This design was run with a modified .lib file in place of the original IHP SG13G2 PDK's. Gate delays, capacitances and power were changed (see the excerpt below), so these are not the results of the original IHP SG13G2. The PDK's .lef, .gds and wire RC files are unchanged.

===== src/rtl/mem_access_unit.sv =====
// ---------------------------------------------------------------------------
// mem_access_unit
//   Initiator for a single-port block RAM with a 1-cycle registered read
//   (en/we/rst/addr/di/dout). It takes load/store requests from the core's
//   MEM stage and issues word-addressed RAM cycles.
//   - Byte, half and word accesses. Lanes are little-endian.
//   - Loads are sign- or zero-extended.
//   - The RAM has only a full-word write enable, so sub-word stores use a
//     read-modify-write sequence.
//   - Only one operation is in flight at a time.
//
// Optional feature (macro MAU_MISALIGN_CHECK_EN):
//   defined   : a misaligned half or word access is accepted but issues no
//               RAM cycle. The next cycle gives resp_valid=1, resp_err=1 and
//               resp_rdata=0.
//   undefined : resp_err is always 0. Misaligned halves and words are
//               aligned down.
//
// Ports
//   clk, rst            clock; synchronous active-high reset
//   req_valid/ready     request handshake (ready only in IDLE, not in reset)
//   req_we              1=store, 0=load
//   req_size            00=byte, 01=half, 1x=word
//   req_unsigned        loads: 1=zero-extend, 0=sign-extend
//   req_addr            byte address
//   req_wdata           store data, LSB-aligned
//   resp_valid          one-cycle completion pulse (no backpressure)
//   resp_rdata          extended load data, 0 for stores
//   resp_err            misaligned-access flag
//   ram_en/we/rst       RAM controls (ram_rst tied low)
//   ram_addr            req_addr & ADDR_MASK
//   ram_di, ram_dout    RAM write / read data
// ---------------------------------------------------------------------------
module mem_access_unit #(
  parameter logic [31:0] ADDR_MASK = 32'h000F_FFFC
) (
  input  logic        clk,
  input  logic        rst,
  input  logic        req_valid,
  output logic        req_ready,
  input  logic        req_we,
  input  logic [1:0]  req_size,
  input  logic        req_unsigned,
  input  logic [31:0] req_addr,
  input  logic [31:0] req_wdata,
  output logic        resp_valid,
  output logic [31:0] resp_rdata,
  output logic        resp_err,
  output logic        ram_en,
  output logic        ram_we,
  output logic        ram_rst,
  output logic [31:0] ram_addr,
  output logic [31:0] ram_di,
  input  logic [31:0] ram_dout
);

  typedef enum logic [1:0] {
    S_IDLE  = 2'd0,
    S_RD    = 2'd1,
    S_MERGE = 2'd2
  } state_t;

  state_t      state_q, state_d;

  // Request fields latched on accept
  logic [31:0] addr_q;
  logic [1:0]  size_q;
  logic        uns_q;
  logic [15:0] wdata_q;

  logic        resp_valid_q, resp_valid_d;
  logic [31:0] resp_rdata_q, resp_rdata_d;
  logic        resp_err_q, resp_err_d;

  logic        accept;
  logic        misalign;

  // Select the addressed lane from a RAM word and extend it to 32 bits.
  // For halves only lo[1] matters; words ignore lo.
  function automatic logic [31:0] load_extend(
    input logic [31:0] word,
    input logic [1:0]  lo,
    input logic [1:0]  size,
    input logic        uns
  );
    logic [7:0]  b;
    logic [15:0] h;
    logic [31:0] r;
    case (lo)
      2'd0:    b = word[7:0];
      2'd1:    b = word[15:8];
      2'd2:    b = word[23:16];
      default: b = word[31:24];
    endcase
    h = lo[1] ? word[31:16] : word[15:0];
    case (size)
      2'b00:   r = uns ? {24'h0, b} : {{24{b[7]}}, b};
      2'b01:   r = uns ? {16'h0, h} : {{16{h[15]}}, h};
      default: r = word;
    endcase
    return r;
  endfunction

  // Replace the addressed byte or half of the old word with new store data.
  function automatic logic [31:0] merge_lane(
    input logic [31:0] word,
    input logic [15:0] wdata,
    input logic [1:0]  lo,
    input logic [1:0]  size
  );
    logic [31:0] m;
    m = word;
    if (size == 2'b00) begin
      case (lo)
        2'd0:    m[7:0]   = wdata[7:0];
        2'd1:    m[15:8]  = wdata[7:0];
        2'd2:    m[23:16] = wdata[7:0];
        default: m[31:24] = wdata[7:0];
      endcase
    end else if (lo[1]) begin
      m[31:16] = wdata;
    end else begin
      m[15:0] = wdata;
    end
    return m;
  endfunction

  assign req_ready = (state_q == S_IDLE) && !rst;
  assign accept    = req_valid && req_ready;

`ifdef MAU_MISALIGN_CHECK_EN
  assign misalign = ((req_size == 2'b01) && req_addr[0]) ||
                    (req_size[1] && (req_addr[1:0] != 2'b00));
`else
  assign misalign = 1'b0;
`endif

  // ---- FSM state register ----
  always_ff @(posedge clk) begin
    if (rst) state_q <= S_IDLE;
    else     state_q <= state_d;
  end

  // ---- FSM next state ----
  always_comb begin
    state_d = state_q;
    case (state_q)
      S_IDLE: begin
        if (accept && !misalign) begin
          if (!req_we)          state_d = S_RD;
          else if (!req_size[1]) state_d = S_MERGE;
        end
      end
      S_RD:    state_d = S_IDLE;
      S_MERGE: state_d = S_IDLE;
      default: state_d = S_IDLE;
    endcase
  end

  // ---- FSM outputs: RAM cycle and next response ----
  always_comb begin
    ram_en       = 1'b0;
    ram_we       = 1'b0;
    ram_di       = 32'h0;
    ram_addr     = ((state_q == S_IDLE) ? req_addr : addr_q) & ADDR_MASK;
    resp_valid_d = 1'b0;
    resp_rdata_d = 32'h0;
    resp_err_d   = 1'b0;
    case (state_q)
      S_IDLE: begin
        if (accept) begin
          if (misalign) begin
            resp_valid_d = 1'b1;
            resp_err_d   = 1'b1;
          end else begin
            // Load and sub-word store both read here. Only a word store
            // writes directly.
            ram_en = 1'b1;
            if (req_we && req_size[1]) begin
              ram_we       = 1'b1;
              ram_di       = req_wdata;
              resp_valid_d = 1'b1;
            end
          end
        end
      end
      S_RD: begin
        resp_valid_d = 1'b1;
        resp_rdata_d = load_extend(ram_dout, addr_q[1:0], size_q, uns_q);
      end
      S_MERGE: begin
        ram_en       = 1'b1;
        ram_we       = 1'b1;
        ram_di       = merge_lane(ram_dout, wdata_q, addr_q[1:0], size_q);
        resp_valid_d = 1'b1;
      end
      default: ;
    endcase
    // A reset cycle must not touch the RAM. This also drops a pending merge
    // write.
    if (rst) begin
      ram_en = 1'b0;
      ram_we = 1'b0;
    end
  end

  assign ram_rst = 1'b0;

  // ---- Request capture (data only, no reset) ----
  always_ff @(posedge clk) begin
    if (accept) begin
      addr_q  <= req_addr;
      size_q  <= req_size;
      uns_q   <= req_unsigned;
      wdata_q <= req_wdata[15:0];
    end
  end

  // ---- Response register ----
  always_ff @(posedge clk) begin
    if (rst) begin
      resp_valid_q <= 1'b0;
      resp_rdata_q <= 32'h0;
      resp_err_q   <= 1'b0;
    end else begin
      resp_valid_q <= resp_valid_d;
      resp_rdata_q <= resp_rdata_d;
      resp_err_q   <= resp_err_d;
    end
  end

  assign resp_valid = resp_valid_q;
  assign resp_rdata = resp_rdata_q;
  assign resp_err   = resp_err_q;

endmodule


===== config.mk =====
export PLATFORM = ihp-sg13g2
export DESIGN_NAME = mem_access_unit
export DESIGN_NICKNAME = d
export VERILOG_FILES = /design/src/rtl/mem_access_unit.sv
export SDC_FILE = /design/constraint.sdc
export NUM_CORES = 1
export LEC_CHECK = 0
export BUFFER_PORTS_ARGS = -buffer_cell sg13g2_buf_2
export CAP_MARGIN = 10
export CORE_MARGIN = 20
export CORE_UTILIZATION = 46
export DETAILED_ROUTE_END_ITERATION = 10
export GPL_ROUTABILITY_DRIVEN = 0
export GPL_TIMING_DRIVEN = 0
export LIB_FILES = /design/modified/sg13g2_stdcell_typ_1p20V_25C.lib
export PLACE_DENSITY = 0.79
export REMOVE_ABC_BUFFERS = 1
export SYNTH_ARGS = -nofsm -noshare
export SYNTH_HDL_FRONTEND = slang
export SYNTH_SLANG_ARGS = --single-unit

===== constraint.sdc =====
create_clock -name clk -period 1 [get_ports clk]
set_clock_uncertainty 0.2 [all_clocks]
set_input_delay 0.05 -clock clk [delete_from_list [all_inputs] [get_ports clk]]
set_output_delay 0.05 -clock clk [all_outputs]
set_load 0.01 [all_outputs]

===== ihp-sg13g2_excerpts/config.mk =====
# From ihp-sg13g2/config.mk (excerpt)
# A value set with ?= is a default, which the design's own settings replace.
export DONT_USE_CELLS += \
sg13g2_lgcp_1 \
sg13g2_sighold \
sg13g2_slgcp_1 \
sg13g2_dfrbp_2
export CORE_MARGIN ?= 17.5
export PLACE_DENSITY ?= 0.65
export MIN_ROUTING_LAYER    ?= Metal2
export MAX_ROUTING_LAYER    ?= Metal5

===== ihp-sg13g2_excerpts/tech.lef =====
# From ihp-sg13g2/lef/sg13g2_tech.lef (excerpt)
LAYER Metal1
  TYPE ROUTING ;
  DIRECTION HORIZONTAL ;
  PITCH 0.42 ;
  WIDTH 0.16 ;
END Metal1
LAYER Metal2
  TYPE ROUTING ;
  DIRECTION VERTICAL ;
  PITCH 0.48 ;
  WIDTH 0.20 ;
END Metal2
LAYER Metal3
  TYPE ROUTING ;
  DIRECTION HORIZONTAL ;
  PITCH 0.42 ;
  WIDTH 0.20 ;
END Metal3
LAYER Metal4
  TYPE ROUTING ;
  DIRECTION VERTICAL ;
  PITCH 0.48 ;
  WIDTH 0.20 ;
END Metal4
LAYER Metal5
  TYPE ROUTING ;
  DIRECTION HORIZONTAL ;
  PITCH 0.42 ;
  WIDTH 0.20 ;
END Metal5
# From ihp-sg13g2/lef/sg13g2_stdcell.lef (excerpt)
SITE CoreSite
  CLASS CORE ;
  SIZE 0.48 BY 3.78 ;
END CoreSite

===== ihp-sg13g2_excerpts/setRC.tcl =====
# From ihp-sg13g2/setRC.tcl (excerpt)
# kohm/um and pF/um, for estimates until the routed wires are extracted.
set_layer_rc -layer Metal2 -resistance 2.53519E-03 -capacitance 1.69121E-04
set_layer_rc -layer Metal3 -resistance 1.54329E-03 -capacitance 1.82832E-04
set_layer_rc -layer Metal4 -resistance 6.31424E-04 -capacitance 1.66454E-04
set_layer_rc -layer Metal5 -resistance 6.84051E-04 -capacitance 8.57431E-05
set_wire_rc -signal -resistance 2.07259E-03 -capacitance 1.73072E-04
set_wire_rc -clock -resistance 2.48603E-03 -capacitance 1.44812E-04

===== ihp-sg13g2_excerpts/modified/cells.lib =====
/* modified .lib (not the original values) */
/* An excerpt, not the whole library; the values are the modified ones that the flow read. It holds,
   for a selection of cell families, the type with the most total area after synthesis of run 1. It
   also covers part of the worst setup path after layout of run 1. Some of that path's arcs have
   their delay table, with only the index points near the path's slews and loads. Of an arc's
   conditions, only those that set its delay on the path are kept. The other tables are samples, cut
   to their first index points. Other cells, attributes and tables are omitted. */
/* /design/modified/sg13g2_stdcell_typ_1p20V_25C.lib (modified) */
library (sg13g2_stdcell_typ_1p20V_25C) {
  delay_model : table_lookup;
  capacitive_load_unit (1,pf);
  leakage_power_unit : "1pW";
  time_unit : "1ns";
  voltage_unit : "1V";
  input_threshold_pct_fall : 50;
  input_threshold_pct_rise : 50;
  nom_voltage : 1.2;
  output_threshold_pct_fall : 50;
  output_threshold_pct_rise : 50;
  slew_lower_threshold_pct_fall : 20;
  slew_lower_threshold_pct_rise : 20;
  slew_upper_threshold_pct_fall : 80;
  slew_upper_threshold_pct_rise : 80;
  power_lut_template (POWER_7x7ds1) {
    variable_1 : input_transition_time;
    variable_2 : total_output_net_capacitance;
  }
  lu_table_template (TIMING_DELAY_7x7ds1) {
    variable_1 : input_net_transition;
    variable_2 : total_output_net_capacitance;
  }
  power_lut_template (passive_POWER_7x1ds1) {
    variable_1 : input_transition_time;
  }
  cell (sg13g2_a21o_1) {
    area : 12.7008;
    cell_leakage_power : 156.713;
    pin (X) {
      direction : "output";
      function : "((A1*A2)+B1)";
      max_capacitance : 0.3;
      timing () {
        related_pin : "A1";
        timing_sense : positive_unate;
        timing_type : combinational;
        when : "!B1";
        cell_fall (TIMING_DELAY_7x7ds1) {
          index_1 ("0.0186, 0.0966");
          index_2 ("0.001, 0.0234, 0.039");
          values ( \
            "0.0865094, 0.14633, 0.179896", \
            "0.114599, 0.175056, 0.208788" \
          );
        }
      }
    }
    pin (A1) {
      direction : "input";
      capacitance : 0.00192948;
      rise_capacitance : 0.00192409;
      fall_capacitance : 0.00193488;
    }
    pin (A2) {
      direction : "input";
      capacitance : 0.00199321;
      rise_capacitance : 0.00202449;
      fall_capacitance : 0.00196193;
    }
    pin (B1) {
      direction : "input";
      capacitance : 0.00186846;
      rise_capacitance : 0.00191413;
      fall_capacitance : 0.00182279;
    }
  }
  cell (sg13g2_and2_1) {
    area : 9.072;
    cell_leakage_power : 198.158;
    pin (X) {
      direction : "output";
      function : "(A*B)";
      max_capacitance : 0.3;
      timing () {
        related_pin : "A";
        timing_sense : positive_unate;
        timing_type : combinational;
        cell_rise (TIMING_DELAY_7x7ds1) {
          index_1 ("0.0186, 0.0966");
          index_2 ("0.001, 0.0234");
          values ( \
            "0.0556899, 0.113469", \
            "0.0827292, 0.141326" \
          );
        }
      }
    }
    pin (A) {
      direction : "input";
      capacitance : 0.00200862;
      rise_capacitance : 0.00201005;
      fall_capacitance : 0.00200718;
    }
    pin (B) {
      direction : "input";
      capacitance : 0.00200353;
      rise_capacitance : 0.00204571;
      fall_capacitance : 0.00196136;
    }
  }
  cell (sg13g2_buf_1) {
    area : 7.2576;
    cell_leakage_power : 112.523;
    pin (X) {
      direction : "output";
      function : "A";
      max_capacitance : 0.3;
    }
    pin (A) {
      direction : "input";
      capacitance : 0.00181071;
      rise_capacitance : 0.00183418;
      fall_capacitance : 0.00178724;
    }
  }
  cell (sg13g2_buf_8) {
    area : 23.5872;
    pin (X) {
      direction : "output";
      function : "A";
      max_capacitance : 2.4;
      timing () {
        related_pin : "A";
        timing_sense : positive_unate;
        timing_type : combinational;
        cell_rise (TIMING_DELAY_7x7ds1) {
          index_1 ("0.0186, 0.0966");
          index_2 ("0.001, 0.1872");
          values ( \
            "0.0458137, 0.105543", \
            "0.0768164, 0.13751" \
          );
        }
      }
    }
    pin (A) {
      direction : "input";
      capacitance : 0.00685262;
      rise_capacitance : 0.00696708;
      fall_capacitance : 0.00673818;
    }
  }
  cell (sg13g2_dfrbpq_1) {
    area : 48.9888;
    cell_leakage_power : 484.99;
    pin (Q) {
      direction : "output";
      function : "IQ";
      max_capacitance : 0.3;
    }
    pin (CLK) {
      direction : "input";
      capacitance : 0.00301895;
      rise_capacitance : 0.00323659;
      fall_capacitance : 0.00276504;
      internal_power () {
        rise_power (passive_POWER_7x1ds1) {
          index_1 ("0.0186, 0.0966, 0.174");
          values ( \
            "0.0118201, 0.0114067, 0.011435" \
          );
        }
      }
    }
    pin (D) {
      direction : "input";
      capacitance : 0.00154739;
      rise_capacitance : 0.00153639;
      fall_capacitance : 0.00155839;
    }
    pin (RESET_B) {
      direction : "input";
      capacitance : 0.00554446;
      rise_capacitance : 0.00555528;
      fall_capacitance : 0.00553543;
    }
    ff (IQ,IQN) {
      clear : "RESET_B'";
      clocked_on : "CLK";
      next_state : "D";
    }
  }
  cell (sg13g2_dfrbpq_2) {
    area : 50.8032;
    pin (Q) {
      direction : "output";
      function : "IQ";
      max_capacitance : 0.6;
      timing () {
        related_pin : "CLK";
        timing_sense : non_unate;
        timing_type : rising_edge;
        cell_fall (TIMING_DELAY_7x7ds1) {
          index_1 ("0.0186, 0.0966, 0.174");
          index_2 ("0.001, 0.0468");
          values ( \
            "0.14678, 0.201669", \
            "0.179848, 0.234673", \
            "0.202125, 0.256946" \
          );
        }
      }
    }
    pin (CLK) {
      direction : "input";
      capacitance : 0.00302918;
      rise_capacitance : 0.00324719;
      fall_capacitance : 0.00277482;
    }
    pin (D) {
      direction : "input";
      capacitance : 0.00155138;
      rise_capacitance : 0.00154053;
      fall_capacitance : 0.00156223;
    }
    pin (RESET_B) {
      direction : "input";
      capacitance : 0.00559248;
      rise_capacitance : 0.00560378;
      fall_capacitance : 0.00558308;
    }
    ff (IQ,IQN) {
      clear : "RESET_B'";
      clocked_on : "CLK";
      next_state : "D";
    }
  }
  cell (sg13g2_inv_1) {
    area : 5.4432;
    cell_leakage_power : 81.2741;
    pin (Y) {
      direction : "output";
      function : "!(A)";
      max_capacitance : 0.3;
      timing () {
        related_pin : "A";
        timing_sense : negative_unate;
        timing_type : combinational;
        cell_rise (TIMING_DELAY_7x7ds1) {
          index_1 ("0.0186, 0.0966");
          index_2 ("0.001, 0.0234, 0.039");
          values ( \
            "0.0232381, 0.0959335, 0.144795", \
            "0.0450117, 0.143938, 0.194746" \
          );
        }
      }
    }
    pin (A) {
      direction : "input";
      capacitance : 0.0026954;
      rise_capacitance : 0.00274405;
      fall_capacitance : 0.00264677;
    }
  }
  cell (sg13g2_mux2_1) {
    area : 18.144;
    cell_leakage_power : 320.241;
    pin (X) {
      direction : "output";
      function : "(!S*A0)+(S*A1)";
      max_capacitance : 0.3;
      timing () {
        related_pin : "S";
        timing_sense : negative_unate;
        timing_type : combinational;
        when : "(A0 * !A1)";
        cell_fall (TIMING_DELAY_7x7ds1) {
          index_1 ("0.0186, 0.0966, 0.174");
          index_2 ("0.001, 0.0234");
          values ( \
            "0.166328, 0.245621", \
            "0.20639, 0.285596", \
            "0.231919, 0.310984" \
          );
        }
      }
      internal_power () {
        related_pin : "S";
        rise_power (POWER_7x7ds1) {
          index_1 ("0.0186, 0.0966, 0.174");
          index_2 ("0.001, 0.0234, 0.039");
          values ( \
            "0.00707988, 0.00737675, 0.0073982", \
            "0.00700864, 0.00729045, 0.007336", \
            "0.0069843, 0.00721089, 0.00725894" \
          );
        }
      }
    }
    pin (A0) {
      direction : "input";
      capacitance : 0.00289177;
      rise_capacitance : 0.00293593;
      fall_capacitance : 0.0028476;
    }
    pin (A1) {
      direction : "input";
      capacitance : 0.00299999;
      rise_capacitance : 0.00304398;
      fall_capacitance : 0.00295601;
    }
    pin (S) {
      direction : "input";
      capacitance : 0.00525232;
      rise_capacitance : 0.00530045;
      fall_capacitance : 0.00520419;
    }
  }
  cell (sg13g2_nand2_1) {
    area : 7.2576;
    cell_leakage_power : 141.367;
    pin (Y) {
      direction : "output";
      function : "!(A*B)";
      max_capacitance : 0.3;
      timing () {
        related_pin : "A";
        timing_sense : negative_unate;
        timing_type : combinational;
        cell_rise (TIMING_DELAY_7x7ds1) {
          index_1 ("0.0186, 0.0966");
          index_2 ("0.001, 0.0234, 0.039");
          values ( \
            "0.0206734, 0.0790429, 0.118387", \
            "0.0397721, 0.117857, 0.158605" \
          );
        }
      }
      internal_power () {
        related_pin : "B";
        rise_power (POWER_7x7ds1) {
          index_1 ("0.0186, 0.0966");
          index_2 ("0.001, 0.0234");
          values ( \
            "0.00178388, 0.0019188", \
            "0.00164437, 0.00179431" \
          );
        }
      }
    }
    pin (A) {
      direction : "input";
      capacitance : 0.00216445;
      rise_capacitance : 0.00219573;
      fall_capacitance : 0.00213317;
    }
    pin (B) {
      direction : "input";
      capacitance : 0.00223359;
      rise_capacitance : 0.00232202;
      fall_capacitance : 0.00214515;
    }
  }
  cell (sg13g2_nor2_2) {
    area : 10.8864;
    pin (Y) {
      direction : "output";
      function : "!(A+B)";
      max_capacitance : 0.3;
      timing () {
        related_pin : "B";
        timing_sense : negative_unate;
        timing_type : combinational;
        cell_rise (TIMING_DELAY_7x7ds1) {
          index_1 ("0.0186, 0.0966, 0.174");
          index_2 ("0.001, 0.0234");
          values ( \
            "0.0245381, 0.0784606", \
            "0.0407521, 0.105261", \
            "0.0490953, 0.127674" \
          );
        }
      }
    }
    pin (A) {
      direction : "input";
      capacitance : 0.00417839;
      rise_capacitance : 0.00414547;
      fall_capacitance : 0.00421131;
    }
    pin (B) {
      direction : "input";
      capacitance : 0.00403511;
      rise_capacitance : 0.00414081;
      fall_capacitance : 0.00392941;
    }
  }
  cell (sg13g2_nor2b_1) {
    area : 9.072;
    cell_leakage_power : 192.782;
    pin (Y) {
      direction : "output";
      function : "!(A+!B_N)";
      max_capacitance : 0.3;
    }
    pin (A) {
      direction : "input";
      capacitance : 0.00210491;
      rise_capacitance : 0.00215811;
      fall_capacitance : 0.0020517;
    }
    pin (B_N) {
      direction : "input";
      capacitance : 0.00163147;
      rise_capacitance : 0.00165321;
      fall_capacitance : 0.00160973;
    }
  }
  cell (sg13g2_o21ai_1) {
    area : 9.072;
    cell_leakage_power : 176.03;
    pin (Y) {
      direction : "output";
      function : "!((A1+A2)*B1)";
      max_capacitance : 0.3;
      timing () {
        related_pin : "A1";
        timing_sense : negative_unate;
        timing_type : combinational;
        cell_rise (TIMING_DELAY_7x7ds1) {
          index_1 ("0.0186, 0.0966");
          index_2 ("0.001, 0.0234");
          values ( \
            "0.0588205, 0.196792", \
            "0.0839065, 0.225308" \
          );
        }
      }
    }
    pin (A1) {
      direction : "input";
      capacitance : 0.00357384;
      rise_capacitance : 0.00367203;
      fall_capacitance : 0.00347566;
    }
    pin (A2) {
      direction : "input";
      capacitance : 0.00354104;
      rise_capacitance : 0.00373919;
      fall_capacitance : 0.00334288;
    }
    pin (B1) {
      direction : "input";
      capacitance : 0.00340221;
      rise_capacitance : 0.0034976;
      fall_capacitance : 0.00330682;
    }
  }
  cell (sg13g2_or2_1) {
    area : 9.072;
    cell_leakage_power : 118.342;
    pin (X) {
      direction : "output";
      function : "(A+B)";
      max_capacitance : 0.3;
      timing () {
        related_pin : "A";
        timing_sense : positive_unate;
        timing_type : combinational;
        cell_rise (TIMING_DELAY_7x7ds1) {
          index_1 ("0.0186, 0.0966, 0.174");
          index_2 ("0.001, 0.0234");
          values ( \
            "0.071022, 0.15415", \
            "0.117848, 0.201635", \
            "0.148046, 0.232929" \
          );
        }
      }
    }
    pin (A) {
      direction : "input";
      capacitance : 0.00185156;
      rise_capacitance : 0.00184448;
      fall_capacitance : 0.00185864;
    }
    pin (B) {
      direction : "input";
      capacitance : 0.00172284;
      rise_capacitance : 0.00176172;
      fall_capacitance : 0.00168395;
    }
  }
  cell (sg13g2_tiehi) {
    area : 7.2576;
    cell_leakage_power : 66.1954;
    pin (L_HI) {
      direction : "output";
      function : "1";
    }
  }
}

(results with the modified .lib)
Yosys cells after proc, flatten, opt, wreduce, memory -nomap -nowiden
Index checks and enable logic that the tools add are counted.
{"block": "word_totals", "register_bits": 74, "input_bits": 103, "out_inout_bits": 102}
{"block": "op_classes", "eq_ne": 6, "muxes": 26, "bitwise": 2, "reduce_logical": 12}
{"cell": "$mux W32", "count": 5}
{"cell": "$pmux W32 S2", "count": 2}
{"cell": "$mux W16", "count": 3}
{"cell": "$mux W8", "count": 4}
{"cell": "$pmux W8 S3", "count": 1}
{"cell": "$mux W20", "count": 1}
{"cell": "$eq A2 B1 Y1 const B", "count": 3}
{"cell": "$logic_not A2 Y1", "count": 3}
{"cell": "$pmux W1 S2", "count": 3}
{"cell": "$reduce_or A2 Y1", "count": 3}
{"cell": "$mux W1", "count": 5}
{"cell": "$eq A2 B2 Y1 const B", "count": 2}
{"cell": "$mux W2", "count": 2}
{"cell": "$logic_and A1 B1 Y1", "count": 3}
{"cell": "$reduce_or A3 Y1", "count": 1}
{"cell": "$ne A2 B2 Y1 const B", "count": 1}
{"cell": "$not A1 Y1", "count": 2}
{"cell": "$reduce_and A2 Y1", "count": 1}
{"cell": "$logic_not A1 Y1", "count": 1}

Logic depth before layout (Yosys ltp)
Gate-level depths: netlist of run 1.
{"block": "depth", "ltp_word": 6, "depth_mapped": 8, "depth_no_buf": 4}

Worst setup path after synthesis of run 1
Ideal clock, no wire load.
{"block": "synth_path", "path_kind": "flip-flop to output port", "startpoint": "register size_q[0]", "endpoint": "output ram_di[16]", "arrival_ps": 793, "required_ps": 750, "path_slack_ps": -43, "stages_incl_launch_ff": 8, "path_buffers": 3, "cell_sequence": "dfrbpq_1 > buf_8 > nor2_1 > buf_4 > a21o_1 > buf_8 > mux2_1 > a21o_1"}
{"block": "synth_between", "elab_chain_len": 3}
{"element": "start: declaration", "line_no": "67", "rtl": "logic [1:0] size_q;"}
{"element": "start signal: assignment", "line_no": "213", "rtl": "size_q <= req_size;"}
{"element": "$logic_not A2 Y1", "line_no": "113", "rtl": "if (size == 2'b00) begin"}
{"element": "$mux W32", "line_no": "113"}
{"element": "$pmux W32 S2", "line_no": "169", "rtl": "case (state_q)"}
{"element": "end: declaration", "line_no": "53", "rtl": "output logic [31:0] ram_di,"}
Every way passes these cells.

Worst setup path in the final report of run 1
{"block": "layout_path", "startpoint": "register size_q[1]", "endpoint": "output ram_di[22]"}
Same word-level chain as after synthesis.

The excerpt's cells in the synthesized netlist of run 1
{"cell_type": "dfrbpq_1", "count": 74, "area_um2": 3625.2}
{"cell_type": "mux2_1", "count": 66, "area_um2": 1197.5}
{"cell_type": "nand2_1", "count": 65, "area_um2": 471.7}
{"cell_type": "a21o_1", "count": 32, "area_um2": 406.4}
{"cell_type": "buf_1", "count": 30, "area_um2": 217.7}
{"cell_type": "o21ai_1", "count": 24, "area_um2": 217.7}
{"cell_type": "buf_8", "count": 5, "area_um2": 117.9}
{"cell_type": "nor2b_1", "count": 13, "area_um2": 117.9}
{"cell_type": "and2_1", "count": 10, "area_um2": 90.7}
{"cell_type": "or2_1", "count": 3, "area_um2": 27.2}
{"cell_type": "inv_1", "count": 4, "area_um2": 21.8}
{"cell_type": "tiehi", "count": 1, "area_um2": 7.3}
{"cell_type": "types not in the excerpt (19)", "count": 156, "area_um2": 1655.5}
{"cell_type": "all cells", "count": 483, "area_um2": 8174.7}

Cell delays on the worst setup path of the routed design of run 1
Extracted parasitics: loads include the wires, and delays are computed at the effective capacitance, not at the whole load.
{"block": "layout_path_start", "path_kind": "flip-flop to output port", "launch_clk_at_ns": 0.2420}
{"cell_type": "dfrbpq_2", "pins": "CLK->Q", "edge_in_out": "rise->fall", "input_wire_delay_ns": 0.0000, "input_slew_ns": 0.0262, "fanout": 2, "output_load_pF": 0.0214, "arc_delay_ns": 0.1742}
{"cell_type": "buf_8", "pins": "A->X", "edge_in_out": "fall->fall", "input_wire_delay_ns": 0.0004, "input_slew_ns": 0.0400, "fanout": 2, "output_load_pF": 0.0248, "arc_delay_ns": 0.0668}
{"cell_type": "buf_16", "pins": "A->X", "edge_in_out": "fall->fall", "input_wire_delay_ns": 0.0007, "input_slew_ns": 0.0206, "fanout": 2, "output_load_pF": 0.0125, "arc_delay_ns": 0.0542}
{"cell_type": "nor2_2", "pins": "B->Y", "edge_in_out": "fall->rise", "input_wire_delay_ns": 0.0002, "input_slew_ns": 0.0152, "fanout": 2, "output_load_pF": 0.0180, "arc_delay_ns": 0.0642}
{"cell_type": "buf_8", "pins": "A->X", "edge_in_out": "rise->rise", "input_wire_delay_ns": 0.0004, "input_slew_ns": 0.0702, "fanout": 2, "output_load_pF": 0.0176, "arc_delay_ns": 0.0716}
{"cell_type": "a21o_2", "pins": "A2->X", "edge_in_out": "rise->rise", "input_wire_delay_ns": 0.0005, "input_slew_ns": 0.0200, "fanout": 7, "output_load_pF": 0.0437, "arc_delay_ns": 0.1518}
{"cell_type": "buf_1", "pins": "A->X", "edge_in_out": "rise->rise", "input_wire_delay_ns": 0.0016, "input_slew_ns": 0.0974, "fanout": 1, "output_load_pF": 0.0088, "arc_delay_ns": 0.0871}
{"cell_type": "mux2_1", "pins": "S->X", "edge_in_out": "rise->fall", "input_wire_delay_ns": 0.0002, "input_slew_ns": 0.0381, "fanout": 1, "output_load_pF": 0.0094, "arc_delay_ns": 0.2059}
{"cell_type": "a21o_1", "pins": "A1->X", "edge_in_out": "fall->fall", "input_wire_delay_ns": 0.0002, "input_slew_ns": 0.0630, "fanout": 1, "output_load_pF": 0.0033, "arc_delay_ns": 0.1087}
{"cell_type": "buf_2", "pins": "A->X", "edge_in_out": "fall->fall", "input_wire_delay_ns": 0.0000, "input_slew_ns": 0.0265, "fanout": 1, "output_load_pF": 0.0176, "arc_delay_ns": 0.0712}
{"block": "layout_path_end", "arrival_ns": 1.3023, "required_ns": 0.7500, "path_slack_ns": -0.5523}

(results with the modified .lib)
==> reports/summary.txt, run 1 <==
Status = finished, violations left
Failing checks = negative hold slack, max-fanout violations, negative setup slack
Min-delay worst type = in -> reg
Count leader, synth = dfrbpq_1
Row count = 34
Total of max-cap violations = 0
CTS tree = built
Dpl cells = 739
Fraction of layout cells with a size suffix above 1 = 0.364
Pins Over Slew Limit = 0
Hold buffers post-CTS = 73
Setup crit start = size_q[1]
Worst Setup End Kind = output pin
Sequential element share of the synthesized area = 0.443
Synth Flop Type = dfrbpq_1
Critical-path cell list = buf_8, buf_16, nor2_2, buf_8, a21o_2, buf_1, mux2_1, a21o_1, buf_2
Die width = 173 um
Switching share of total power = 0.229
Critical path depth = 9
Total track usage = 0.117
Cell count after synthesis = 483
Final WL = 29800 um
First-pass GRT wire length = 39200 um
Delay-heaviest family, CP = buffers and inverters
Slowest-stage cell, CP = mux2_1
CTS clk-pin slew, worst paths = 0.03 ns
Clock Sinks = 74
Num ports = 205
Routed Antenna Nets = 0
Largest net degree at the start of global routing = 17
Pwr Total = 0.00880 W
DRT iter0 DRCs = 587
RSZ-0062 raised after global routing = true
Final Non-Filler Cells = 888
1st-pass router iterations = 5
Via count = 5640
Kind of critical path = reg -> out
CTS H-tree depth = 4
Register bit total from synthesis = 74
Fmax = 644 MHz
Routed wl Metal4 = 4790 um
Multi-input gate area = 0.00404 sq mm
Max incr delay on CP = 0.21 ns
Synth Cell Area = 0.00818 sq mm
Fin crit share = 1.55
Slew headroom = 0.897
Sw Pwr = 0.00201 W
Sequential group share of total power = 0.551
Max-fanout violation count = 1
Initial antenna violation count = 0
Final core utilization = 0.769
Flop2flop setup slack = -0.38 ns
Synth top area share = 0.443
Clock Power Share = 0.218
P&R area growth vs syn = 60.7%
Gr ovfl total = 0
CP Max Fanout = 7
Reg area = 0.00363 sq mm
HPWL after DPL = 18700 um
Vias per cell = 6.35
Worst path most repeated cell = buf_8
Sum of buffers and inverters on the critical path = 5
Top cells by count, synth = 74 x dfrbpq_1, 66 x mux2_1, 65 x nand2_1, 32 x a21o_1, 32 x nand3_1
Ant. Diodes = 0
Worst VDD drop = 9060 uV
Initial core utilization = 0.478
Buffer depth of the longest clock path = 2
Tapcell Cnt = 0
Worst-Skew Late Latency = 0.25 ns
Syn avg cell area = 16.9 sq um
Metal2 WL = 14100 um
Tmin final = 1.55 ns
Worst-Margin Slew = 0.257 ns
Critical Path Sink = ram_di[22]
Req. time, crit path = 0.75 ns
Post-synth top area cell = dfrbpq_1
Synth unique cells = 31
Core area = 0.0171 sq mm
Comb pwr share = 0.231
Full die area = 0.0300 sq mm
CP Data Arrival Time = 1.30 ns
Worst hold slack = -0.0761 ns
Residual DRC = 0
Power density over the cells = 670 mW/mm^2
Final setup violation count = 94
Synth top area cells = dfrbpq_1 44%, mux2_1 15%, nand2_1 5.8%
WL Metal3 = 10800 um
Synth warnings = 1
R2R depth = 8
Final #Nets = 987
Vias in the first global route = 5170
P_int = 0.00678 W
CP Launch Type = flip-flop
Filler Cells Inserted = 597
# port buffers = 176
Cts bufs inserted = 17
Critical R2R Capture = resp_rdata[19]
Worst r2r src = size_q[1]
Root Buffer = buf_4
Die height = 173 um
Leak pwr = 447 nW
WL/cell = 33.5 um
Final Hold Fails = 3
Setup WS post-layout = -0.552 ns
worst min path at each step:
| stage | startpoint | end | slack [ns] | cells past startpoint |
|---|---|---|---|---|
| after CTS | req_valid | resp_valid | -0.09 | 5 |
| after detailed placement | req_we | state_q[0] | -0.04 | 2 |
| final | req_valid | state_q[0] | -0.08 | 6 |
| after global placement | req_we | state_q[0] | -0.04 | 2 |
| after floorplan | req_we | state_q[0] | -0.10 | 1 |
| after global routing | req_valid | state_q[0] | -0.09 | 6 |
layer usage:
layer	up-vias	global-route usage	part of all wire
Metal1	2456	-	-
Metal2	2568	0.313	0.47
Metal3	594	0.152	0.36
Metal4	22	0.0277	0.16
Metal5	-	0	0.0027
sequential cells by signal, indices dropped and copies added, names as in the netlist:
| signal | flops |
|---|---|
| addr_q | 20 |
| resp_rdata | 32 |
| resp_valid | 1 |
| size_q | 2 |
| state_q | 2 |
| uns_q | 1 |
| wdata_q | 16 |
per-stage QoR:
| stage | area (sq um) | setup slack [ns] | TNS (ns) | hold slack, ns |
|---|---|---|---|---|
| floorplan | 8140 | -0.713 | -47.30 | -0.103 |
| global placement | 9740 | -1.11 | -86.95 | -0.0404 |
| detailed placement | 10100 | -0.671 | -40.70 | -0.0368 |
| CTS | 12700 | -0.493 | -27.13 | -0.0895 |
| global route | 13100 | -0.606 | -35.96 | -0.0903 |
| finish | 13100 | -0.552 | -30.81 | -0.0761 |
cells by family (layout without fill, tap and decap cells):
logic type      Yosys count  after routing  share of synthesized area
buf+inv                  67            384                     0.0852
other cells               2             90                    0.00178
compound gates          108            108                      0.142
simple gates            165            165                      0.176
flops                    74             74                      0.443
mux                      67             67                      0.151
cells in the final DEF (no fill, tap or decap), drive strengths merged:
| cell | netlist | final |
|---|---|---|
| buf | 63 | 307 |
| tiehi | 1 | 74 |
| dfrbpq | 74 | 74 |
| dlygate4sd3 | 0 | 73 |
| mux2 | 66 | 66 |
| nand2 | 65 | 65 |
| nand3 | 32 | 32 |
| a21o | 32 | 32 |
| a22oi | 27 | 27 |
| a21oi | 25 | 25 |
| o21ai | 24 | 24 |
| tielo | 1 | 16 |
| nand3b | 14 | 14 |
| nor2b | 13 | 13 |
| nor3 | 11 | 11 |
| and2 | 10 | 10 |
| nor2 | 7 | 7 |
| inv | 4 | 4 |
| nand2b | 4 | 4 |
| or2 | 3 | 3 |
| nand4 | 2 | 2 |
| or3 | 1 | 1 |
| and4 | 1 | 1 |
| and3 | 1 | 1 |
| mux4 | 1 | 1 |
| nor4 | 1 | 1 |
what timing repair did:
action                     in CTS  in global routing
resized for setup             115                 54
hold endpoints to repair       74                  3
setup endpoints to repair     126                119
pin swaps                      53                 44
setup buffers                  40                 22
final cells by class:
class | count | share of cell area
multi-input combinational | 340 | 0.308
sequential | 74 | 0.277
tie | 90 | 0.0497
timing repair buffer | 357 | 0.328
clock buffer | 23 | 0.0365
inverter | 4 | 0.00180
power by group through the flow:
stage / Clock (W) / Sequential [W] / Combinational, W
4_1_cts: 0.00192 / 0.00484 / 0.00173
3_3_place_gp: 0 / 0.00494 / 0.00107
3_5_place_dp: 0 / 0.00485 / 0.00129
2_1_floorplan: 0 / 0.00487 / 0.000713
6_report: 0.00192 / 0.00485 / 0.00203
5_1_grt: 0.00205 / 0.00487 / 0.00214
worst reg2reg max path: cells and delay by family (launching register included):
| family | cells | stage delay, ns |
|---|---|---|
| buffers and inverters | 5 | 0.62 |
| DFF | 1 | 0.18 |
| and+or+nand+nor | 3 | 0.27 |
Power figures use the tool's default switching activity.
==> run 2: changes to the inputs <==
RECOVER_POWER = 50   (was default)
(results with the modified .lib)
==> reports/summary.txt, run 2 (synthesized netlist as in run 1, its figures left out) <==
Status = finished, violations left (unchanged)
Failing checks = negative hold slack, max-fanout violations, negative setup slack (unchanged)
Largest net degree at the start of global routing = 17 (unchanged)
Core area = 0.0171 sq mm (unchanged)
Commonest non-fill, non-tap cell in the layout = buf_2 (unchanged)
Worst Setup End Kind = output pin (unchanged)
Die height = 173 um (unchanged)
Initial core utilization = 0.478 (unchanged)
Filler Cells Inserted = 613 (was 597)
P&R area growth vs syn = 60.0% (was 60.7%)
Fin crit share = 1.55 (about the same)
Total of max-cap violations = 0 (unchanged)
WL/cell = 33.4 um (was 33.5 um)
Ant. Diodes = 0 (unchanged)
Pwr Total = 0.00879 W (was 0.00880 W)
Setup WS post-layout = -0.550 ns (was -0.552 ns)
Final WL = 29700 um (was 29800 um)
Kind of critical path = reg -> out (unchanged)
CTS H-tree depth = 4 (unchanged)
CP Launch Type = flip-flop (unchanged)
Worst-Skew Late Latency = 0.25 ns (about the same)
Fraction of layout cells with a size suffix above 1 = 0.331 (was 0.364)
Pins Over Slew Limit = 0 (unchanged)
CTS tree = built (unchanged)
CP Max Fanout = 7 (unchanged)
Vias per cell = 6.33 (was 6.35)
Routed Antenna Nets = 0 (unchanged)
Final setup violation count = 94 (unchanged)
Multi-input gate area = 0.00404 sq mm (unchanged)
Worst hold slack = -0.0759 ns (was -0.0761 ns)
Gr ovfl total = 0 (unchanged)
Initial antenna violation count = 0 (unchanged)
Final Hold Fails = 3 (unchanged)
Row count = 34 (unchanged)
Max FFs per register = 32 (unchanged)
# port buffers = 176 (unchanged)
Root Buffer = buf_4 (unchanged)
DRT iter0 DRCs = 593 (was 587)
Total track usage = 0.117 (unchanged)
CP Data Arrival Time = 1.30 ns (about the same)
First-pass GRT wire length = 39200 um (unchanged)
Worst-Margin Slew = 0.257 ns (about the same)
Req. time, crit path = 0.75 ns (about the same)
Max-fanout violation count = 1 (unchanged)
Full die area = 0.0300 sq mm (unchanged)
Num ports = 205 (unchanged)
Commonest non-fill, non-tap cells in the layout = 180 x buf_2, 74 x tiehi, 73 x dlygate4sd3_1, 69 x dfrbpq_1, 67 x buf_1 (was 209 x buf_2, 74 x tiehi, 73 x dlygate4sd3_1, 69 x dfrbpq_1, 66 x mux2_1)
HPWL after DPL = 18700 um (unchanged)
RSZ-0062 raised after global routing = true (unchanged)
Leak pwr = 446 nW (was 447 nW)
Clock Sinks = 74 (unchanged)
Slew headroom = 0.897 (about the same)
Min-delay worst type = in -> reg (unchanged)
Dpl cells = 739 (unchanged)
Tapcell Cnt = 0 (unchanged)
Placed cell areas = 0.0101 sq mm (unchanged)
Hold buffers post-CTS = 73 (unchanged)
Vias in the first global route = 5170 (unchanged)
Reg area = 0.00363 sq mm (unchanged)
Via count = 5620 (was 5640)
Buffer depth of the longest clock path = 2 (unchanged)
Final #Nets = 987 (unchanged)
Tmin final = 1.55 ns (about the same)
Final Non-Filler Cells = 888 (unchanged)
Residual DRC = 0 (unchanged)
1st-pass router iterations = 5 (unchanged)
CTS clk-pin slew, worst paths = 0.03 ns (about the same)
Fmax = 645 MHz (was 644 MHz)
Design Area, Final = 0.0131 sq mm (about the same)
Die width = 173 um (unchanged)
Cts bufs inserted = 17 (unchanged)
Power density over the cells = 672 mW/mm^2 (was 670 mW/mm^2)
Worst VDD drop = 9200 uV (was 9060 uV)
-- run 2: cell types whose count changed in the layout (fill, tap and decap cells not counted) --
cell	previous run	this run
buf_1	38	67
buf_2	209	180
-- run 2: worst max-delay path, stage by stage, from the launching register on --
cell and delay (ns):
dfrbpq_2 0.17, buf_8 0.07, buf_16 0.05, nor2_2 0.06, buf_8 0.07, a21o_2 0.15, buf_1 0.09, mux2_1 0.21
a21o_1 0.11, buf_2 0.07
-- run 2: final cells by class --
class,instances,share of cell area
inverter,4,0.00180
tie,90,0.0499
sequential,74,0.278
clock buffer,23,0.0366
multi-input combinational,340,0.309
timing repair buffer,357,0.325
-- run 2: what timing repair did --
item | in CTS | in global routing
hold endpoints to repair | 74 | 3
pin swaps | 53 | 44
gates resized for setup | 115 | 54
endpoints found under the setup margin | 126 | 119
setup buffers | 40 | 22
-- run 2: final timing paths --
path,from,end,slack [ns],cells past startpoint
min reg2reg,addr_q[14],addr_q[14],0.11,1
max,size_q[1],ram_di[22],-0.55,9
max reg2reg,size_q[1],resp_rdata[16],-0.37,12
min,req_valid,state_q[0],-0.08,6
-- run 2: power by group --
group	internal [W]	total, W	switching, W
clock	0.00107	0.00192	0.000843
sequential	0.00469	0.00485	0.000157
combinational	0.00102	0.00203	0.00101
-- run 2: per-stage QoR --
| step | utilization | setup TNS (ns) | worst slack [ns] |
|---|---|---|---|
| 2_1_floorplan | - | -47.30 | -0.713 |
| 3_3_place_gp | 0.570 | -86.95 | -1.11 |
| 3_5_place_dp | 0.593 | -40.70 | -0.671 |
| 4_1_cts | 0.741 | -27.13 | -0.493 |
| 5_1_grt | 0.766 | -35.96 | -0.606 |
| 6_report | 0.766 | -30.74 | -0.550 |
-- run 2: routing by layer --
layer   GRT usage  part of all wire  wire (um)
Metal5          0            0.0029         85
Metal4     0.0277              0.16       4610
Metal3      0.152              0.36      10800
Metal2      0.313              0.48      14200
==> run 3: changes to the inputs <==
SETUP_SLACK_MARGIN = 0.05   (was default)
(results with the modified .lib)
==> reports/summary.txt, run 3 (synthesized netlist as in run 1, its figures left out) <==
Status = finished, violations left (unchanged)
Failing checks = negative hold slack, max-fanout violations, negative setup slack (unchanged)
Worst VDD drop = 19100 uV (was 9200 uV)
Leak pwr = 439 nW (was 446 nW)
Die width = 173 um (unchanged)
Clock Sinks = 74 (unchanged)
Gr ovfl total = 0 (unchanged)
Total of max-cap violations = 0 (unchanged)
Tapcell Cnt = 0 (unchanged)
Flop2flop setup slack = -0.47 ns (was -0.37 ns)
CP Data Arrival Time = 1.35 ns (was 1.30 ns)
Commonest non-fill, non-tap cells in the layout = 171 x buf_2, 74 x tiehi, 72 x dlygate4sd3_1, 71 x dfrbpq_1, 66 x mux2_1 (was 180 x buf_2, 74 x tiehi, 73 x dlygate4sd3_1, 69 x dfrbpq_1, 67 x buf_1)
Kind of critical path = reg -> out (unchanged)
Multi-input gate area = 0.00405 sq mm (was 0.00404 sq mm)
Initial antenna violation count = 0 (unchanged)
P&R area growth vs syn = 62.6% (was 60.0%)
Root Buffer = buf_4 (unchanged)
Cts bufs inserted = 17 (unchanged)
CP Max Fanout = 8 (was 7)
Hold Path Sink = state_q[1] (was state_q[0])
Worst-Skew Late Latency = 0.25 ns (about the same)
Commonest non-fill, non-tap cell in the layout = buf_2 (unchanged)
Fmax = 623 MHz (was 645 MHz)
Vias in the first global route = 5266 (was 5170)
Hold Crit Start = req_valid (unchanged)
Full die area = 0.0300 sq mm (unchanged)
WHS Path Cells = 6 (unchanged)
Max FFs per register = 32 (unchanged)
Pwr Total = 0.00901 W (was 0.00879 W)
Residual DRC = 0 (unchanged)
# port buffers = 176 (unchanged)
Routed Antenna Nets = 0 (unchanged)
Worst path most repeated cell = buf_1 (was buf_8)
Core area = 0.0171 sq mm (unchanged)
Buffer depth of the longest clock path = 2 (unchanged)
Num ports = 205 (unchanged)
Reg area = 0.00363 sq mm (about the same)
Tmin final = 1.60 ns (was 1.55 ns)
Comb pwr share = 0.251 (was 0.231)
Worst r2r src = size_q[0] (was size_q[1])
CTS tree = built (unchanged)
Final WL = 30700 um (was 29700 um)
Via count = 5645 (was 5620)
Row count = 34 (unchanged)
Dpl cells = 739 (unchanged)
Critical-path cell list = buf_8, buf_16, buf_1, or3_1, a21oi_2, buf_1, nand2_2, nand2_1, buf_2 (was buf_8, buf_16, nor2_2, buf_8, a21o_2, buf_1, mux2_1, a21o_1, buf_2)
Worst hold slack = -0.0701 ns (was -0.0759 ns)
Min-delay worst type = in -> reg (unchanged)
Setup WS post-layout = -0.604 ns (was -0.550 ns)
Clock Power Share = 0.213 (was 0.218)
CP Launch Type = flip-flop (unchanged)
Total track usage = 0.122 (was 0.117)
Worst-Margin Slew = 0.236 ns (was 0.257 ns)
Sw Pwr = 0.00207 W (was 0.00201 W)
Initial core utilization = 0.478 (unchanged)
Vias per cell = 6.40 (was 6.33)
Final setup violation count = 85 (was 94)
P_int = 0.00693 W (was 0.00678 W)
Final Hold Fails = 2 (was 3)
Die height = 173 um (unchanged)
Fin crit share = 1.60 (was 1.55)
Final #Nets = 981 (was 987)
Filler Cells Inserted = 600 (was 613)
Ant. Diodes = 0 (unchanged)
Critical R2R Capture = resp_rdata[26] (was resp_rdata[16])
WL/cell = 34.8 um (was 33.4 um)
HPWL after DPL = 18700 um (unchanged)
CTS clk-pin slew, worst paths = 0.03 ns (about the same)
DRT iter0 DRCs = 623 (was 593)
Sequential group share of total power = 0.536 (was 0.551)
Pins Over Slew Limit = 0 (unchanged)
Power density over the cells = 678 mW/mm^2 (was 672 mW/mm^2)
Final Non-Filler Cells = 882 (was 888)
R2R depth = 11 (was 12)
Req. time, crit path = 0.75 ns (about the same)
CTS H-tree depth = 4 (unchanged)
Fraction of layout cells with a size suffix above 1 = 0.331 (about the same)
Max-fanout violation count = 1 (unchanged)
1st-pass router iterations = 4 (was 5)
Largest net degree at the start of global routing = 17 (unchanged)
Hold buffers post-CTS = 73 (unchanged)
RSZ-0062 raised after global routing = true (unchanged)
Worst Setup End Kind = output pin (unchanged)
Switching share of total power = 0.230 (was 0.229)
Max incr delay on CP = 0.24 ns (was 0.21 ns)
Slew headroom = 0.906 (was 0.897)
Pre-CTS setup slack = -0.671 ns (unchanged)
Setup tns final = -29.78 ns (was -30.74 ns)
Slowest-stage cell, CP = or3_1 (was mux2_1)
First-pass GRT wire length = 40800 um (was 39200 um)
## run 3: cell types whose count changed in the layout (fill, tap and decap cells not counted), moves of 4 or more
cell and change:
buf_2 -9, a21oi_2 +4, nand2_2 -5, nand2_1 +5
buf_1 -5, a21oi_1 -4, buf_16 +7
## run 3: final cells by class
type	count	area share
tie	90	0.0491
multi-input combinational	340	0.305
clock buffer	23	0.0360
inverter	4	0.00177
timing repair buffer	351	0.335
sequential	74	0.273
## run 3: power by group through the flow
stage | clock network (W) | registers (W) | logic [W]
after floorplan | 0 | 0.00487 | 0.000713
after global placement | 0 | 0.00494 | 0.00107
after detailed placement | 0 | 0.00485 | 0.00129
after CTS | 0.00192 | 0.00482 | 0.00184
after global routing | 0.00206 | 0.00485 | 0.00236
final | 0.00192 | 0.00483 | 0.00226
## run 3: layer usage
layer / vias up / GRT usage / wire length (um)
Metal1: 2453 / - / -
Metal3: 553 / 0.157 / 11400
Metal2: 2611 / 0.330 / 14700
Metal5: - / 0 / 121
Metal4: 28 / 0.0247 / 4520
## run 3: worst max-delay path: cells and delay by family (launching register included)
kind	cells	cell delay (ns)
flip-flops	1	0.16
AND/OR/NAND/NOR	3	0.34
buffers and inverters	5	0.43
AO/OA/AOI/OAI	1	0.17
## run 3: how the worst max path moves through the flow
stage               slack (ns)  cells past startpoint             end  startpoint
floorplan                -0.71                      3       addr_q[0]  state_q[1]
global placement         -1.11                      3      wdata_q[4]  state_q[1]
detailed placement       -0.67                      9  resp_rdata[20]   addr_q[1]
CTS                      -0.49                      8      ram_di[22]   size_q[1]
global route             -0.69                      9      ram_di[10]   size_q[0]
finish                   -0.60                      9      ram_di[10]   size_q[0]
## run 3: stage by stage
step	utilization	cell area, sq um	hold slack [ns]
final	0.778	13300	-0.0701
after global routing	0.778	13300	-0.0797
after CTS	0.751	12800	-0.0908
after detailed placement	0.593	10100	-0.0368
after floorplan	-	8140	-0.103
after global placement	0.570	9740	-0.0404
## run 3: timing repair
action,in CTS,in global routing
setup buffers,37,17
resized for setup,125,72
cloned,0,0
pin swaps,54,33
setup endpoints to repair,126,126
hold endpoints to repair,74,3
